$ cat src/rtl/jt7759_pkg.sv
// Shared constants for the JT7759 slave-mode byte buffer:
// serve FSM encoding and the default FIFO depth.
package jt7759_pkg;

   localparam int FIFO_AW = 2;

   typedef enum logic [2:0] {
      ST_IDLE  = 3'b001,
      ST_FETCH = 3'b010,
      ST_HOLD  = 3'b100
   } srv_state_e;

endpackage

$ cat src/rtl/jt7759_fifo.sv
// Byte FIFO filled by CPU writes and drained by the serve FSM.
// Pointers carry one extra MSB so full and empty can be told apart.
module jt7759_fifo
   import jt7759_pkg::*;
#(
   parameter int AW = FIFO_AW
) (
   input  logic       clk,
   input  logic       rst,
   input  logic       clr,
   input  logic       push,
   input  logic       pop,
   input  logic [7:0] din,
   output logic [7:0] dout,
   output logic       empty,
   output logic       full_next,
   output logic       ovf
);

   logic [AW:0] wr_ptr_q, wr_ptr_d;
   logic [AW:0] rd_ptr_q, rd_ptr_d;
   logic        ovf_q, ovf_d;
   logic        full, wr_en, rd_en;
   logic [7:0]  mem_q [2**AW];

   // A push into a full FIFO is only accepted when a pop frees a slot in the same cycle
   always_comb begin
      empty     = (wr_ptr_q == rd_ptr_q);
      full      = (wr_ptr_q[AW-1:0] == rd_ptr_q[AW-1:0]) && (wr_ptr_q[AW] != rd_ptr_q[AW]);
      rd_en     = pop && !empty && !clr;
      wr_en     = push && (!full || rd_en) && !clr;
      wr_ptr_d  = wr_ptr_q + (AW+1)'(wr_en);
      rd_ptr_d  = rd_ptr_q + (AW+1)'(rd_en);
      ovf_d     = ovf_q || (push && full && !rd_en);
      if (clr) begin
         wr_ptr_d = '0;
         rd_ptr_d = '0;
         ovf_d    = 1'b0;
      end
      full_next = (wr_ptr_d[AW-1:0] == rd_ptr_d[AW-1:0]) && (wr_ptr_d[AW] != rd_ptr_d[AW]);
   end

   always_ff @(posedge clk or posedge rst) begin
      if (rst) begin
         wr_ptr_q <= '0;
         rd_ptr_q <= '0;
         ovf_q    <= 1'b0;
      end else begin
         wr_ptr_q <= wr_ptr_d;
         rd_ptr_q <= rd_ptr_d;
         ovf_q    <= ovf_d;
      end
   end

   always_ff @(posedge clk) begin
      if (wr_en) mem_q[wr_ptr_q[AW-1:0]] <= din;
   end

   assign dout = mem_q[rd_ptr_q[AW-1:0]];
   assign ovf  = ovf_q;

endmodule

$ cat src/rtl/jt7759_slvbuf.sv
// ROM-port byte source for the JT7759 controller: external ROM pass-through in
// stand-alone mode, CPU-filled FIFO served one byte per address change in slave mode.
module jt7759_slvbuf
   import jt7759_pkg::*;
#(
   parameter int AW = FIFO_AW
) (
   input  logic        clk,
   input  logic        rst,
   input  logic        mdn,
   input  logic        cs,
   input  logic        wrn,
   input  logic [7:0]  din,
   input  logic        flush,
   output logic        drqn,
   output logic        ovf,
   input  logic        ctl_cs,
   input  logic [16:0] ctl_addr,
   output logic [7:0]  ctl_data,
   output logic        ctl_ok,
   output logic        rom_cs,
   output logic [16:0] rom_addr,
   input  logic [7:0]  rom_data,
   input  logic        rom_ok
);

   srv_state_e  state_q, state_d;
   logic        last_wr_q, last_wr_d;
   logic        mdn_q, mdn_d;
   logic        drqn_q, drqn_d;
   logic        ctl_ok_q, ctl_ok_d;
   logic [7:0]  ctl_data_q, ctl_data_d;
   logic [16:0] last_addr_q, last_addr_d;
   logic        wr_now, push, pop, clr;
   logic        fifo_empty, fifo_full_next;
   logic [7:0]  fifo_dout;

   jt7759_fifo #(.AW(AW)) u_fifo (
      .clk       (clk),
      .rst       (rst),
      .clr       (clr),
      .push      (push),
      .pop       (pop),
      .din       (din),
      .dout      (fifo_dout),
      .empty     (fifo_empty),
      .full_next (fifo_full_next),
      .ovf       (ovf)
   );

   // The registered mdn keeps the FIFO cleared for one extra cycle after leaving stand-alone mode
   always_comb begin
      wr_now      = cs && !wrn;
      push        = wr_now && !last_wr_q;
      clr         = flush || mdn || mdn_q;
      last_wr_d   = wr_now;
      mdn_d       = mdn;
      state_d     = state_q;
      ctl_ok_d    = 1'b0;
      ctl_data_d  = ctl_data_q;
      last_addr_d = last_addr_q;
      pop         = 1'b0;
      if (clr) begin
         state_d = ST_IDLE;
      end else begin
         case (state_q)
            ST_IDLE: if (ctl_cs) state_d = ST_FETCH;
            ST_FETCH: begin
               if (!ctl_cs) begin
                  state_d = ST_IDLE;
               end else if (!fifo_empty) begin
                  pop         = 1'b1;
                  ctl_data_d  = fifo_dout;
                  last_addr_d = ctl_addr;
                  ctl_ok_d    = 1'b1;
                  state_d     = ST_HOLD;
               end
            end
            ST_HOLD: begin
               if (!ctl_cs)                       state_d = ST_IDLE;
               else if (ctl_addr != last_addr_q)  state_d = ST_FETCH;
               else                               ctl_ok_d = 1'b1;
            end
            default: state_d = ST_IDLE;
         endcase
      end
      drqn_d = mdn ? 1'b1 : !(ctl_cs && !fifo_full_next);
   end

   always_ff @(posedge clk or posedge rst) begin
      if (rst) begin
         state_q     <= ST_IDLE;
         last_wr_q   <= 1'b0;
         mdn_q       <= 1'b0;
         drqn_q      <= 1'b1;
         ctl_ok_q    <= 1'b0;
         ctl_data_q  <= 8'd0;
         last_addr_q <= 17'd0;
      end else begin
         state_q     <= state_d;
         last_wr_q   <= last_wr_d;
         mdn_q       <= mdn_d;
         drqn_q      <= drqn_d;
         ctl_ok_q    <= ctl_ok_d;
         ctl_data_q  <= ctl_data_d;
         last_addr_q <= last_addr_d;
      end
   end

   assign rom_cs   = mdn ? ctl_cs   : 1'b0;
   assign rom_addr = mdn ? ctl_addr : 17'd0;
   assign ctl_data = mdn ? rom_data : ctl_data_q;
   assign ctl_ok   = mdn ? rom_ok   : ctl_ok_q;
   assign drqn     = drqn_q;

endmodule

$ cat config.mk
export PLATFORM = ihp-sg13g2
export DESIGN_NAME = jt7759_slvbuf
export DESIGN_NICKNAME = d
export VERILOG_FILES = /design/src/rtl/jt7759_pkg.sv /design/src/rtl/jt7759_fifo.sv /design/src/rtl/jt7759_slvbuf.sv
export SDC_FILE = /design/constraint.sdc
export NUM_CORES = 1
export LEC_CHECK = 0
export BUFFER_PORTS_ARGS = -buffer_cell sg13g2_buf_1
export CELL_PAD_IN_SITES_DETAIL_PLACEMENT = 2
export CELL_PAD_IN_SITES_GLOBAL_PLACEMENT = 2
export CORE_MARGIN = 35
export CORE_UTILIZATION = 44
export CTS_BUF_LIST = sg13g2_buf_4 sg13g2_buf_8
export DETAILED_ROUTE_END_ITERATION = 8
export GPL_TIMING_DRIVEN = 0
export PLACE_DENSITY = 0.94
export SETUP_SLACK_MARGIN = 0.15
export SYNTH_ARGS = -nofsm -noshare
export SYNTH_HDL_FRONTEND = slang
export SYNTH_SLANG_ARGS = --single-unit
$ cat constraint.sdc
create_clock -name clk -period 2.5 [get_ports clk]
set_clock_uncertainty 0.15 [all_clocks]
set_input_delay 0.25 -clock clk [delete_from_list [all_inputs] [get_ports clk]]
set_output_delay 0.25 -clock clk [all_outputs]
set_load 0.01 [all_outputs]
==> results of run 1 <==
sequential cells by signal (all words and copies together), names as in the netlist, 3 cells and up:
| name | cells |
|---|---|
| u_fifo.mem_q | 32 |
| u_fifo.wr_ptr_q | 3 |
| u_fifo.rd_ptr_q | 3 |
| ctl_data_q | 8 |
| state_q | 3 |
| last_addr_q | 17 |
worst min path at each step:
| stage | start | to | slack (ps) |
|---|---|---|---|
| 2_1_floorplan | mdn | mdn_q | 130 |
| 3_3_place_gp | u_fifo.ovf | u_fifo.ovf | 140 |
| 3_5_place_dp | u_fifo.ovf | u_fifo.ovf | 150 |
| 4_1_cts | ctl_addr[13] | last_addr_q[13] | 3 |
| 5_1_grt | ctl_addr[5] | last_addr_q[5] | 7 |
| 6_report | ctl_addr[10] | last_addr_q[10] | 20 |
cell usage in the layout (no fill, tap or decap):
master	instances
and4_1	2
a21oi_2	1
tiehi	32
dfrbpq_1	71
buf_8	18
nand2b_1	3
buf_4	4
buf_1	90
a21oi_1	5
nand2b_2	1
nand2_1	8
nand3_1	3
mux4_1	8
nor2b_1	3
nand4_1	6
xnor2_1	21
inv_1	15
nor2_1	14
or2_1	1
nor3_1	4
xor2_1	6
and2_1	21
nand2_2	1
dlygate4sd3_1	21
nor3_2	4
o21ai_1	7
or3_1	2
and3_1	1
nor4_1	2
mux2_1	68
metrics by stage:
| stage | std cells | utilization, % | instance area (sq um) | power, mW | hold WS (ps) |
|---|---|---|---|---|---|
| after floorplan | 312 | - | 6650 | 1.69 | 132 |
| after global placement | 381 | 50.7 | 7150 | 1.74 | 141 |
| after detailed placement | 396 | 51.4 | 7260 | 1.75 | 146 |
| after CTS | 442 | 56.9 | 8030 | 2.59 | 2.55 |
| after global routing | 443 | 57.0 | 8050 | 2.66 | 6.85 |
| final | 443 | 57.0 | 8050 | 2.59 | 20.5 |
area by class of cell:
type,count,area share [%]
plain buffers,11,1.67
clock buffers,17,4.87
clock inverters,9,0.609
inverters,6,0.406
multi-input cells,192,34.5
flip-flops and latches,71,43.2
tie cells,32,2.89
repair buffers,105,11.8
metal layers:
metal	global-route usage [%]	vias to the layer above	share of wire [%]
Metal1	-	1341	-
Metal2	16.1	1324	56
Metal3	9.02	57	42
Metal4	0.131	0	2.2
Metal5	0	-	0
cells by family after synthesis:
logic type             share of synthesized area, %
buffers and inverters                          2.60
other                                         0.113
multiplexers                                   23.9
flip-flops                                     54.1
XOR/XNOR                                       6.10
AND/OR/NAND/NOR                                11.2
AO/OA/AOI/OAI                                  1.92
critical path: cells and delay by family:
kind | cells | cell delay [ps]
mux | 1 | 240
buf+inv | 7 | 1220
simple gates | 3 | 570
power breakdown:
part	switching [mW]	total, mW	internal, mW
logic	0.0781	0.170	0.0919
clock network	0.336	0.830	0.493
registers	0.0117	1.59	1.58
total	0.426	2.59	2.16
==> flow_summary.yaml, run 1 <==
pwr:
  ir_drop_mv: 3.55
  power.density_nw_per_um2: 322
  cellLeakagePower_nw: 424
global_route:
  grt_max_degree: 17
  first_global_vias: 2973
  overflow: 0
  grt_pass1_wl_mm: 24.4
  grt_usage_pct: 6.13
  antenna_found_initial: 0
routing:
  drtIter0Drc: 96
  avgViaCountPerCell: 6.14
  num_vias: 2722
  wl_metal2_mm: 9.29
  route.metal3.wl_mm: 6.98
  drc: 0
  ant_nets: 0
  wl_mm: 16.6
  wl_per_cell_um: 37.6
  wl_metal4_um: 368
  first_pass_iters: 4
logic_synthesis:
  synth_cell_types: 29
  seq_area_frac_synth_pct: 54.1
  ys.flop_type: "dfrbpq_1"
  syn_avg_cell_area_sq_um: 22.9
  synth_warnings: 1
  syn_area_sq_um: 6430
  synth_top_area_share_pct: 54.1
  synth_top_cells_by_count: "71 x dfrbpq_1, 68 x mux2_1, 21 x and2_1, 21 x xnor2_1, 14 x nor2_1"
  ys_seq_elements: 71
  synthMostInstantiatedCell: "dfrbpq_1"
  synth_top_cell_by_area: "dfrbpq_1"
  synth.area.top_cells: "dfrbpq_1 54%, mux2_1 19%, mux4_1 4.7%"
  synthCells: 281
timing:
  max_freq_mhz: 453
  rsz0062_at_grt: "no"
  fin_crit_sh_pct: 88.3
  final_hold_viol_count: 0
  drv_fanout: 1
  tns_ps: 0
  fin_ws_ps: 292
  slew_headroom_pct: 79.7
  finalMaxSlewViolations: 0
  worst_slew_pin_slew_ps: 509
  min_period_ps: 2210
  setup_violations: 0
floorplanning:
  num_io_pins: 70
  start_util_pct: 45.5
  core-area_sq_um: 14100
  rows: 31
  die_w_um: 191
  taps: 0
  dieArea_sq_um: 36400
  die_y_um: 191
placement:
  gp_routability_congestion: 0.551
  pre_cts_slack_ps: 372
  hpwl_mm: 11.8
  io_buffers: 69
cts:
  cts_tree: "built"
  h-tree-depth: 4
  clkLatencyLatePin_ps: 340
  cts.sinks: 71
  cts_hold_buf: 20
  post_cts_resized: 0
  clock-root-buffer: "buf_4"
  clk_pin_slew_ps: 30
  clockBufferDepth: 2
  cts_made_buffers: 17
  cts_setup_buffers: 0
layout:
  insertedDiodeCount: 0
  drive_gt1_share_pct: 6.55
  seqCellArea_sq_um: 3480
  fillers: 793
  syn_to_final_growth_pct: 25.2
  multi_input_area_sq_um: 2780
  nNetsFinal: 477
setup_path:
  critPathMaxStageDelay_ps: 360
  r2r-end: "last_addr_q[16]"
  cp-end-kind: "flop"
  crit_path_start_kind: "input pin"
  r2r_setup_slack_ps: 490
  required_ps: 2560
  critical_path.slowest_cell: "dlygate4sd3_1"
  crit_fanout: 8
  crit_end: "last_addr_q[16]"
  path_class: "input pin to flop"
  startpoint: "mdn"
  path_common_cell: "buf_1"
  arrival_ps: 2270
  path_cells: "dlygate4sd3_1 > buf_1 > or3_1 > buf_4 > buf_1 > nor3_2 > and2_1 > buf_8 > buf_1 > buf_1 > mux2_1"
  worst_r2r_path_depth: 9
  r2r-start: "mdn_q"
run_status:
  violations: "max-fanout violations"
  outcome: "finished with violations"
job:
  maxCapViolCount: 0
min_path:
  min_path_cells: 2
  min_path_type: "input pin to flop"
Power figures use the tool's default switching activity.
==> run 2: changes to the inputs <==
--- a/config.mk
+++ b/config.mk
@@ -5,11 +5,12 @@
 export SDC_FILE = /design/constraint.sdc
 export NUM_CORES = 1
 export LEC_CHECK = 0
+export ABC_AREA = 1
 export BUFFER_PORTS_ARGS = -buffer_cell sg13g2_buf_1
 export CELL_PAD_IN_SITES_DETAIL_PLACEMENT = 2
 export CELL_PAD_IN_SITES_GLOBAL_PLACEMENT = 2
 export CORE_MARGIN = 35
-export CORE_UTILIZATION = 44
+export CORE_UTILIZATION = 40
 export CTS_BUF_LIST = sg13g2_buf_4 sg13g2_buf_8
 export DETAILED_ROUTE_END_ITERATION = 8
 export GPL_TIMING_DRIVEN = 0
==> run 2 against run 1 <==
Compared with the run above: critical path depth grew 4; worst setup slack gained 3.4 ps; the run still ends with max-fanout violations unresolved; routed wire length grew 24%; combinational power grew 11%; via count grew 37%; core utilization shrank 6.1 points.
==> flow_summary.yaml, run 2 <==
pwr:
  ir_drop_mv: 3.63
  power.density_nw_per_um2: 303
  cellLeakagePower_nw: 549
  total_power_mw: 2.61
layout:
  largest_register_ff_count: 32
  fin_util_pct: 50.9
  final_common_cell: "buf_1"
  drive_gt1_share_pct: 6.29
  final_cell_mix: "103 x buf_1, 98 x nand2_1, 82 x inv_1, 71 x dfrbpq_1, 62 x o21ai_1"
  fin_cells: 636
  insertedDiodeCount: 0
  syn_to_final_growth_pct: 23.3
  fillers: 1122
  final_cell_area_sq_um: 8630
  nNetsFinal: 670
cts:
  cts_tree: "built"
  clk_pin_slew_ps: 40
  clockBufferDepth: 2
  clkLatencyLatePin_ps: 340
  cts_made_buffers: 17
  clock-root-buffer: "buf_4"
  cts.sinks: 71
  h-tree-depth: 4
setup_path:
  path_common_cell: "buf_1"
  path_class: "input pin to flop"
  arrival_ps: 2250
  crit_path_start_kind: "input pin"
  critPathBufInv: 9
  critPathMaxStageDelay_ps: 360
  critical_path.slowest_cell: "dlygate4sd3_1"
  crit_fanout: 8
  path_cells: "dlygate4sd3_1 > buf_1 > nor2_2 > nand2_2 > buf_8 > buf_2 > inv_8 > nand3_1 > nand2_2 > nand4_1 > buf_4 > buf_1 > buf_2 > buf_1 > o21ai_1"
  cp-end-kind: "flop"
  path_delay_family: "buffers and inverters"
  required_ps: 2540
logic_synthesis:
  synth_top_area_share_pct: 49.7
  ys.flop_type: "dfrbpq_1"
  synth_top_cells_by_count: "98 x nand2_1, 73 x inv_1, 71 x dfrbpq_1, 62 x o21ai_1"
  synth_warnings: 1
  synthCells: 469
  synthMostInstantiatedCell: "nand2_1"
  synth.area.top_cells: "dfrbpq_1 50%, nand2_1 10%, o21ai_1 8.0%"
  synth_top_cell_by_area: "dfrbpq_1"
  synth_cell_types: 32
  ys_seq_elements: 71
  syn_avg_cell_area_sq_um: 14.9
  syn_area_sq_um: 7000
  seq_area_frac_synth_pct: 49.7
timing:
  max_freq_mhz: 454
  drv_fanout: 1
  worst_slew_pin_slew_ps: 275
  holdWs_ps: 10.7
  fin_crit_sh_pct: 88.2
  setup_violations: 0
  final_hold_viol_count: 0
  min_period_ps: 2200
  tns_ps: 0
  fin_ws_ps: 296
  rsz0062_at_grt: "no"
  finalMaxSlewViolations: 0
  slew_headroom_pct: 89.0
global_route:
  grt_max_degree: 17
  first_global_vias: 3987
  antenna_found_initial: 0
  grt_pass1_wl_mm: 30.5
  overflow: 0
  grt_usage_pct: 6.54
floorplanning:
  die_y_um: 202
  num_io_pins: 70
  die_w_um: 202
  dieArea_sq_um: 40900
  rows: 34
  core-area_sq_um: 17000
  start_util_pct: 41.3
  taps: 0
routing:
  wl_per_cell_um: 32.3
  num_vias: 3730
  drtIter0Drc: 184
  avgViaCountPerCell: 5.86
  drc: 0
  first_pass_iters: 4
  wl_mm: 20.6
  ant_nets: 0
run_status:
  violations: "max-fanout violations"
  outcome: "finished with violations"
placement:
  io_buffers: 68
  placed_area_sq_um: 7890
  hpwl_mm: 15.4
  gp_routability_congestion: 0.502
  dp_cells: 592
  pre_cts_slack_ps: 303
min_path:
  min_path_type: "input pin to flop"
job:
  maxCapViolCount: 0
==> run 2: changes by cell type in the layout (fill, tap and decap cells not counted), sizes merged, moves of 8 or more <==
cell / before / now
nand2: 9 / 103
inv: 15 / 83
o21ai: 7 / 62
mux2: 68 / 19
and2: 21 / 1
buf: 112 / 130
a22oi: 0 / 16
nand3: 3 / 19
xnor2: 21 / 5
nand2b: 4 / 16
a21oi: 6 / 16
mux4: 8 / 0
==> run 2: worst register-to-register path, stage by stage, from the launching register on <==
cell      delay, ps
dfrbpq_1        180
nor2_2           70
nand2_2          60
buf_8            80
buf_2           150
inv_8            50
nand3_1         100
nand2_2          90
nand4_1         130
buf_4           120
buf_1           180
buf_2           150
buf_1           170
o21ai_1         180
==> run 2: routing by layer <==
metal	GRT usage, %	vias up	routed length [um]
Metal5	0	-	0
Metal4	0.0418	0	650
Metal2	18.0	1775	12200
Metal3	9.03	75	7720
Metal1	-	1880	-
==> run 2: cell type report <==
type                       instances  area [sq um]  area share [%]
sequential                        71          3480            40.3
multi-input combinational        302          2890            33.5
timing repair buffer             110           963            11.2
inverter                          74           415            4.81
clock buffer                      17           392            4.54
tie                               32           232            2.69
buffer                            21           205            2.38
clock inverter                     9          49.0           0.568
==> run 2: logic make-up (layout without fill, tap and decap cells) <==
group / Yosys count / after routing / synth area share [%]
and+or+nand+nor: 174 / 174 / 20.7
AOI/OAI and AO/OA: 97 / 97 / 13.3
buffers and inverters: 95 / 231 / 8.87
DFF: 71 / 71 / 49.7
muxes: 19 / 19 / 4.93
xor gates and xnor gates: 12 / 12 / 2.49
other: 1 / 32 / 0.104
==> run 2: worst paths after layout <==
path	from	to	slack [ps]	cells past startpoint
min	ctl_addr[0]	last_addr_q[0]	10	2
max	mdn	u_fifo.mem_q[3][2]	300	15
max in group asynchronous	rst	last_addr_q[3]	1530	5
min in group asynchronous	rst	u_fifo.rd_ptr_q[1]	140	3
min reg2reg	u_fifo.mem_q[2][3]	u_fifo.mem_q[2][3]	140	2
max reg2reg	mdn_q	u_fifo.mem_q[3][2]	490	13
==> run 2: repair_timing <==
action | 4_1_cts | 5_1_grt
endpoints found under the setup margin | 0 | 3
hold endpoints to repair | 25 | 5
setup buffers | 0 | 0
hold buffers | 14 | 4
resized for setup | 0 | 1
==> run 2: report_power, final <==
part | switching [mW] | internal [mW]
logic | 0.108 | 0.0801
registers | 0.0117 | 1.57
clock network | 0.349 | 0.494
==> run 3: changes to the inputs <==
--- a/config.mk
+++ b/config.mk
@@ -14,6 +14,7 @@
 export CTS_BUF_LIST = sg13g2_buf_4 sg13g2_buf_8
 export DETAILED_ROUTE_END_ITERATION = 8
 export GPL_TIMING_DRIVEN = 0
+export HOLD_SLACK_MARGIN = 0.02
 export PLACE_DENSITY = 0.94
 export SETUP_SLACK_MARGIN = 0.15
 export SYNTH_ARGS = -nofsm -noshare
==> run 3 against run 2 <==
Compared with the run above: the flow still finishes with violations (max-fanout violations); clock power is essentially flat; combinational power rose by 5%; critical path depth unchanged; via count up 5.0%; non-clock buffer count increased by 6; clock-buffer cell count did not move; sequential power is essentially flat; register-to-register slack lost 20 ps; global-route usage rose by 0.56 points; die area is the same.
==> flow_summary.yaml, run 3 (synthesis gave the netlist of run 2 again) <==
setup_path:
  r2r-end: "u_fifo.mem_q[3][3]"
  cp-end-kind: "flop"
  arrival_ps: 2280
  path_common_cell: "buf_1"
  critical_path.slowest_cell: "dlygate4sd3_1"
  crit_path_start_kind: "input pin"
  crit_fanout: 8
  worst_r2r_path_depth: 13
  r2r-start: "mdn_q"
  critPathMaxStageDelay_ps: 360
  r2r_setup_slack_ps: 470
  required_ps: 2550
  path_class: "input pin to flop"
  path_cells: "dlygate4sd3_1 > buf_1 > nor2_2 > nand2_2 > buf_8 > buf_2 > inv_8 > nand3_1 > nand2_2 > nand4_1 > buf_4 > buf_1 > buf_2 > buf_1 > o21ai_1"
  critPathBufInv: 9
  path_delay_family: "buffers and inverters"
timing:
  slew_headroom_pct: 89.3
  fin_crit_sh_pct: 89.0
  min_period_ps: 2220
  rsz0062_at_grt: "no"
  setup_violations: 0
  worst_slew_pin_slew_ps: 269
  final_hold_viol_count: 0
  holdWs_ps: 52.2
  drv_fanout: 1
  max_freq_mhz: 450
  fin_ws_ps: 276
  finalMaxSlewViolations: 0
  tns_ps: 0
cts:
  cts_setup_buffers: 0
  clock-root-buffer: "buf_4"
  cts.sinks: 71
  clkLatencyLatePin_ps: 340
  clk_pin_slew_ps: 40
  h-tree-depth: 4
  cts_tree: "built"
  clockBufferDepth: 2
  cts_made_buffers: 17
routing:
  first_pass_iters: 4
  ant_nets: 0
  drc: 0
  wl_mm: 21.7
  drtIter0Drc: 247
  wl_metal4_um: 522
  route.metal3.wl_mm: 8.09
  wl_metal2_mm: 13.1
  num_vias: 3916
  avgViaCountPerCell: 6.10
  wl_per_cell_um: 33.8
layout:
  syn_to_final_growth_pct: 24.7
  final_cell_mix: "103 x buf_1, 98 x nand2_1, 82 x inv_1, 71 x dfrbpq_1, 62 x o21ai_1"
  drive_gt1_share_pct: 6.23
  nNetsFinal: 676
  largest_register_ff_count: 32
  final_common_cell: "buf_1"
  insertedDiodeCount: 0
  fin_cells: 642
  final_cell_area_sq_um: 8730
floorplanning:
  die_y_um: 202
  core-area_sq_um: 17000
  die_w_um: 202
  taps: 0
  dieArea_sq_um: 40900
  start_util_pct: 41.3
  num_io_pins: 70
  rows: 34
placement:
  hpwl_mm: 15.4
  placed_area_sq_um: 7890
  pre_cts_slack_ps: 303
  dp_cells: 592
  gp_routability_congestion: 0.502
  io_buffers: 68
global_route:
  grt_pass1_wl_mm: 32.7
  antenna_found_initial: 0
  first_global_vias: 4122
  grt_max_degree: 17
  overflow: 0
  grt_usage_pct: 7.10
run_status:
  violations: "max-fanout violations"
  outcome: "finished with violations"
pwr:
  power.density_nw_per_um2: 301
  ir_drop_mv: 3.56
  cellLeakagePower_nw: 546
job:
  maxCapViolCount: 0
min_path:
  worstHoldEndpoint: "last_addr_q[8]"
  min_path_cells: 3
  min_from: "ctl_addr[8]"
  min_path_type: "input pin to flop"
[run 3: changes by cell type in the layout (fill, tap and decap cells not counted), sizes merged]
cell | previous run | this run
dlygate4sd3 | 18 | 24
[run 3: cell type report]
| cell class | count | area [sq um] |
|---|---|---|
| buffer | 21 | 205 |
| multi-input combinational | 302 | 2890 |
| inverter | 74 | 415 |
| timing repair buffer | 116 | 1060 |
| sequential | 71 | 3480 |
| fill | 1104 | 8240 |
| clock buffer | 17 | 392 |
| clock inverter | 9 | 49.0 |
| tie | 32 | 232 |
[run 3: worst min-delay path, cell delays in order]
cell and delay, ps:
buf_1 90, inv_1 80, o21ai_1 80
[run 3: worst max path at each step]
| stage | from | endpoint | slack, ps | cells after the start |
|---|---|---|---|---|
| floorplan | mdn | drqn | 1090 | 14 |
| global placement | mdn | u_fifo.mem_q[1][4] | 820 | 12 |
| detailed placement | mdn | u_fifo.mem_q[3][3] | 300 | 14 |
| CTS | mdn | u_fifo.mem_q[3][3] | 260 | 15 |
| global route | mdn | u_fifo.mem_q[3][6] | 180 | 15 |
| finish | mdn | u_fifo.mem_q[3][3] | 280 | 15 |
[run 3: power breakdown]
| part | internal, mW | switching, mW | total [mW] |
|---|---|---|---|
| Sequential | 1.57 | 0.0122 | 1.58 |
| Combinational | 0.0852 | 0.113 | 0.198 |
| Clock | 0.494 | 0.351 | 0.845 |
[run 3: what timing repair did]
item	in CTS	in global routing
endpoints found under the hold margin	45	1
endpoints found under the setup margin	0	8
hold buffers	23	1
resized for setup	0	1
[run 3: stage by stage]
stage	util [%]	power, mW
floorplan	-	1.69
global placement	45.5	1.75
detailed placement	46.5	1.77
CTS	51.3	2.62
global route	51.4	2.70
finish	51.4	2.63
[run 3: routing by layer]
layer / part of all wire (%) / vias up / global-route usage (%)
Metal2: 60 / 1924 / 19.9
Metal1: - / 1891 / -
Metal5: 0.028 / - / 0
Metal4: 2.4 / 2 / 0.0314
Metal3: 37 / 99 / 9.54
